File: src/rtl/card_shoe.sv
// Shuffled 52-card shoe: Fisher-Yates shuffle driven by a free-running
// Galois LFSR, then in-order dealing with low-shoe and empty-shoe reshuffles.
module card_shoe #(
  parameter logic [15:0] SEED         = 16'hACE1,
  parameter int unsigned RESHUFFLE_AT = 15
) (
  input  logic       i_clk,
  input  logic       i_reset,
  input  logic       i_draw,
  input  logic       i_newRound,
  output logic       o_cardValid,
  output logic [3:0] o_cardRank,
  output logic [1:0] o_cardSuit,
  output logic       o_ready,
  output logic [5:0] o_cardsLeft
);

  localparam int unsigned DECK_SIZE = 52;
  localparam int unsigned ID_W      = 6;
  localparam int unsigned LFSR_W    = 16;
  localparam logic [LFSR_W-1:0] TAPS     = 16'hB400;
  localparam logic [LFSR_W-1:0] SEED_EFF = (SEED == 16'h0000) ? 16'hACE1 : SEED;
  localparam logic [ID_W-1:0]   TOP_IDX  = 6'(DECK_SIZE - 1);
  localparam logic [ID_W-1:0]   FULL     = 6'(DECK_SIZE);

  typedef enum logic {
    SHUFFLE,
    READY
  } state_t;

  state_t state, state_next;

  logic [LFSR_W-1:0] lfsr;
  logic [ID_W-1:0]   deck [DECK_SIZE];
  logic [ID_W-1:0]   idx;
  logic [ID_W-1:0]   ptr;
  logic              pending;

  logic [ID_W-1:0]   j_c;
  logic              accept_c;
  logic              last_swap_c;
  logic              serve_c;
  logic              deal_c;
  logic              set_pending_c;
  logic [ID_W-1:0]   card_c;
  logic [ID_W-1:0]   rem_c;
  logic [3:0]        rank_c;
  logic [1:0]        suit_c;

  // Smallest 2^k-1 covering i, so j is uniform over [0, mask] before rejection.
  function automatic logic [ID_W-1:0] mask_of(input logic [ID_W-1:0] i);
    if (i > 6'd31)      return 6'd63;
    else if (i > 6'd15) return 6'd31;
    else if (i > 6'd7)  return 6'd15;
    else if (i > 6'd3)  return 6'd7;
    else if (i > 6'd1)  return 6'd3;
    else                return 6'd1;
  endfunction

  // Card ID decode: suit = id/13, rank = id%13 + 1 via compare/subtract.
  always_comb begin
    card_c = deck[ptr];
    suit_c = 2'd0;
    rem_c  = card_c;
    if (card_c >= 6'd39) begin
      suit_c = 2'd3;
      rem_c  = card_c - 6'd39;
    end else if (card_c >= 6'd26) begin
      suit_c = 2'd2;
      rem_c  = card_c - 6'd26;
    end else if (card_c >= 6'd13) begin
      suit_c = 2'd1;
      rem_c  = card_c - 6'd13;
    end
    rank_c = 4'(rem_c) + 4'd1;
  end

  always_ff @(posedge i_clk or posedge i_reset) begin
    if (i_reset) state <= SHUFFLE;
    else         state <= state_next;
  end

  always_comb begin
    state_next    = state;
    j_c           = lfsr[ID_W-1:0] & mask_of(idx);
    accept_c      = 1'b0;
    last_swap_c   = 1'b0;
    serve_c       = 1'b0;
    deal_c        = 1'b0;
    set_pending_c = 1'b0;
    case (state)
      SHUFFLE: begin
        set_pending_c = i_draw;
        accept_c      = (j_c <= idx);
        if (accept_c && idx == 6'd1) begin
          last_swap_c = 1'b1;
          state_next  = READY;
        end
      end
      READY: begin
        // A pending request from the shuffle is served as if drawn now.
        serve_c = i_draw | pending;
        if (serve_c && o_cardsLeft != 6'd0) begin
          deal_c = 1'b1;
        end else if (serve_c) begin
          set_pending_c = 1'b1;
          state_next    = SHUFFLE;
        end else if (i_newRound && o_cardsLeft < 6'(RESHUFFLE_AT)) begin
          state_next = SHUFFLE;
        end
      end
    endcase
  end

  always_ff @(posedge i_clk or posedge i_reset) begin
    if (i_reset) begin
      lfsr        <= SEED_EFF;
      idx         <= TOP_IDX;
      ptr         <= '0;
      pending     <= 1'b0;
      o_cardValid <= 1'b0;
      o_cardRank  <= '0;
      o_cardSuit  <= '0;
      o_ready     <= 1'b0;
      o_cardsLeft <= '0;
      for (int unsigned k = 0; k < DECK_SIZE; k++) deck[k] <= 6'(k);
    end else begin
      lfsr        <= {1'b0, lfsr[LFSR_W-1:1]} ^ (lfsr[0] ? TAPS : '0);
      o_cardValid <= deal_c;
      o_ready     <= (state_next == READY);

      if (set_pending_c)  pending <= 1'b1;
      else if (deal_c)    pending <= 1'b0;

      // In-place swap of deck[idx] and deck[j]; j == idx degenerates to a hold.
      if (accept_c) begin
        for (int unsigned k = 0; k < DECK_SIZE; k++) begin
          if (6'(k) == idx)      deck[k] <= deck[j_c];
          else if (6'(k) == j_c) deck[k] <= deck[idx];
        end
        idx <= last_swap_c ? TOP_IDX : idx - 6'd1;
      end

      if (last_swap_c) begin
        ptr         <= '0;
        o_cardsLeft <= FULL;
      end

      if (deal_c) begin
        o_cardRank  <= rank_c;
        o_cardSuit  <= suit_c;
        ptr         <= ptr + 6'd1;
        o_cardsLeft <= o_cardsLeft - 6'd1;
      end
    end
  end

endmodule

File: config.mk
export PLATFORM = asap7
export DESIGN_NAME = card_shoe
export DESIGN_NICKNAME = d
export VERILOG_FILES = /design/src/rtl/card_shoe.sv
export SDC_FILE = /design/constraint.sdc
export NUM_CORES = 2
export LEC_CHECK = 0
export BUFFER_PORTS_ARGS = -buffer_cell BUFx2_ASAP7_75t_R
export CAP_MARGIN = 20
export CORE_ASPECT_RATIO = 0.75
export CORE_MARGIN = 1
export CORE_UTILIZATION = 40
export CORNER = TC
export CTS_BUF_LIST = BUFx4_ASAP7_75t_R
export DETAILED_ROUTE_END_ITERATION = 10
export PLACE_DENSITY = 0.59
export SLEW_MARGIN = 20
export SYNTH_ARGS = -nofsm -noshare
export SYNTH_HDL_FRONTEND = slang
export SYNTH_SLANG_ARGS = --single-unit
File: constraint.sdc
# times in ps, capacitances in fF
create_clock -name i_clk -period 2650 [get_ports i_clk]
set_input_delay 530 -clock i_clk [delete_from_list [all_inputs] [get_ports i_clk]]
set_output_delay 530 -clock i_clk [all_outputs]
set_load 2 [all_outputs]
==> results.sh <==
export IMPL_setup_tns_ps=0
export IMPL_placedCellCount=3919
export IMPL_htree_levels=3
export IMPL_p_int_mw=0.602
export IMPL_syn_inst=3545
export IMPL_p_per_area_nw_per_um2=2720
export IMPL_p_comb_share_pct=65.3
export IMPL_mostFrequentLayoutCell="NAND2x1"
export IMPL_clkLatencyLatePin_ps=118
export IMPL_synth_area_um2=442
export IMPL_dp_slack_ps=1779
export IMPL_maxCapViolations=0
export IMPL_rows=106
export IMPL_die_width_um=40.4
export IMPL_dr_pass1_iters=5
export IMPL_viasPerCell=10.4
export IMPL_arrival_ps=1005
export IMPL_slowest_delay_ps=133
export IMPL_rr_worst_depth=13
export IMPL_p_sw_share_pct=51.8
export IMPL_r2r_start="idx[3]"
export IMPL_drt_initial_drc_count=1504
export IMPL_ir_worst_vdd_mv=1.13
export IMPL_status="finished clean"
export IMPL_design_area_um2=460
export IMPL_finalPower_mw=1.25
export IMPL_leakage_nw=356
export IMPL_cts_buffers=66
export IMPL_grt_pass1_wl_mm=24.0
export IMPL_synth_warnings=1
export IMPL_syn_area_per_cell_um2=0.125
export IMPL_design_core_area_um2=1100
export IMPL_drive_above_1_share_pct=27.5
export IMPL_async_flop_share_pct=100
export IMPL_critical_path_class="register to register"
export IMPL_worstPathMaxFanout=32
export IMPL_hold_buffers=0
export IMPL_gr_usage_all_layers_pct=16.6
export IMPL_crit_path_cell_trace="AND5x2 > BUFx3 > OAI21x1 > BUFx3 > OA22x2 > OA211x2 > OR3x1 > OA211x2 > OA21x2 > OA222x2 > BUFx3 > AND2x2 > OAI22x1"
export IMPL_cts_root_buf="BUFx4"
export IMPL_synth_distinct_cells=47
export IMPL_p_switching_mw=0.647
export IMPL_period_minus_slack_ps=915
export IMPL_layout_common_cells="NAND2x1, OA211x2, AO21x1"
export IMPL_area_growth_pct=4.02
export IMPL_utilization_pct=41.9
export IMPL_slew_headroom_pct=3.30
export IMPL_hp_start="lfsr[7]"
export IMPL_fin_worst_skew_ps=9.56
export IMPL_grt_pass1_vias=32100
export IMPL_hold_violations=0
export IMPL_clockBufferDepth=3
export IMPL_die_area_um2=1240
export IMPL_clk_pin_slew_ps=20
export IMPL_p_clk_share_pct=10.2
export IMPL_cts_resized=0
export IMPL_reg2reg_to="deck[33]"
export IMPL_finalSetupViolations=0
export IMPL_ant_nets=0
export IMPL_ios=18
export IMPL_path_buf_inv=3
export IMPL_dpl_cell_area_um2=447
export IMPL_die_h_um=30.8
export IMPL_end_kind="register"
export IMPL_n_antenna_cell=0
export IMPL_n_fill_cell=5726
export IMPL_hold_path_endpoint="lfsr[6]"
export IMPL_wirelength_mm=18.0
export IMPL_post_cts_setup_buffers=0
export IMPL_synth_seq_cells=355
export IMPL_cp_slowest_cell="DFFASRHQNx1"
export IMPL_finalNetCount=3733
export IMPL_ys_flop_type="DFFASRHQNx1"
export IMPL_crit_top_cell="BUFx3"
export IMPL_vias=41900
export IMPL_drc=0
export IMPL_portBuffers=17
export IMPL_grt_ovfl_total=0
export IMPL_final_cells=4030
export IMPL_clock_sinks=355
export IMPL_dp_hpwl_mm=11.4
export IMPL_rsz0062_at_grt="no"
export IMPL_rrSetupSlack_ps=1735
export IMPL_cts_tree="built"
export IMPL_holdWs_ps=45.0
export IMPL_crit_family="compound AO/OA/AOI/OAI gates"
export IMPL_initial_core_util_pct=40.3
export IMPL_fmax_mhz=1090
export IMPL_cp_required_ps=2740
export IMPL_worstMarginPinSlew_ps=309
export IMPL_drt_wirelength_per_cell_um=4.47
export IMPL_min_path_cells=1
export IMPL_grt_max_degree=189
export IMPL_min_path_type="register to register"
export IMPL_cp_start_kind="register"
export IMPL_p_seq_share_pct=24.5
export IMPL_timing_final_crit_share_pct=34.5
export IMPL_drv_slew=0
export IMPL_finalWeightedCongestion=0.665
export IMPL_worst_slack_ps=1735
export IMPL_seq_area_frac_synth_pct=30.5
area by class of cell:
type,instances,area (um2),share of cell area [%]
clock buffer,91,9.29,2.02
clock inverter,12,0.714,0.155
inverter,284,12.5,2.73
multi-input combinational,2589,270,58.7
timing repair buffer,78,9.61,2.09
tie,355,15.5,3.38
tap,266,7.76,1.69
sequential,355,135,29.3
per-layer routing:
| metal | track usage, % | vias to the layer above | wire, um |
|---|---|---|---|
| M7 | 0 | - | 0 |
| M6 | 0.151 | 0 | 63 |
| M5 | 2.77 | 46 | 503 |
| M4 | 11.4 | 571 | 3990 |
| M3 | 28.1 | 5397 | 7460 |
| M2 | 40.3 | 23000 | 5980 |
| M1 | - | 12900 | - |
state kept, by name, indices dropped and copies added (netlist names):
name / count
lfsr: 16
o_cardRank: 4
o_cardsLeft: 6
o_ready: 1
idx: 6
pending: 1
deck: 312
o_cardValid: 1
o_cardSuit: 2
ptr: 6
worst max-delay path by stage:
stage	start	end	slack [ps]	cells after the start
floorplan	i_reset	deck[0]	514	1
global placement	i_reset	deck[45]	1781	4
detailed placement	i_reset	deck[45]	1779	4
CTS	idx[3]	deck[33]	1781	13
global route	idx[3]	deck[39]	1749	13
finish	idx[3]	deck[33]	1735	13
cell families (layout without fill, tap and decap cells):
logic type,count (synthesis),after routing,synth area share (%)
simple gates,1309,1309,26.3
compound gates,1274,1274,34.5
buf+inv,600,465,8.52
flops,355,355,30.5
xor+xnor,6,6,0.218
other cells,1,355,0.00990
power by group through the flow:
stage	logic [mW]	registers, mW	clock network [mW]
3_5_place_dp	0.779	0.304	0
3_3_place_gp	0.777	0.305	0
6_report	0.816	0.306	0.127
2_1_floorplan	0.655	0.282	0
4_1_cts	0.781	0.301	0.126
5_1_grt	0.826	0.307	0.134
cells in the mapped netlist (22+ instances only):
library cell / count / area (um2)
NAND2x1: 446 / 39.0
OA211x2: 421 / 49.1
AO21x1: 374 / 32.7
DFFASRHQNx1: 355 / 135
AND3x1: 298 / 26.1
INVx1: 284 / 12.4
BUFx2: 277 / 20.2
OR3x1: 202 / 17.7
AND2x2: 164 / 14.3
OA21x2: 118 / 12.0
AOI221x1: 114 / 23.3
NOR2x1: 68 / 5.95
OR2x2: 67 / 5.86
OAI22x1: 50 / 7.29
AO221x1: 33 / 4.81
OR4x1: 33 / 3.37
OA222x2: 26 / 4.55
OAI21x1: 25 / 2.92
AOI21x1: 22 / 2.57
No activity file was read; power rests on OpenSTA's default activity.
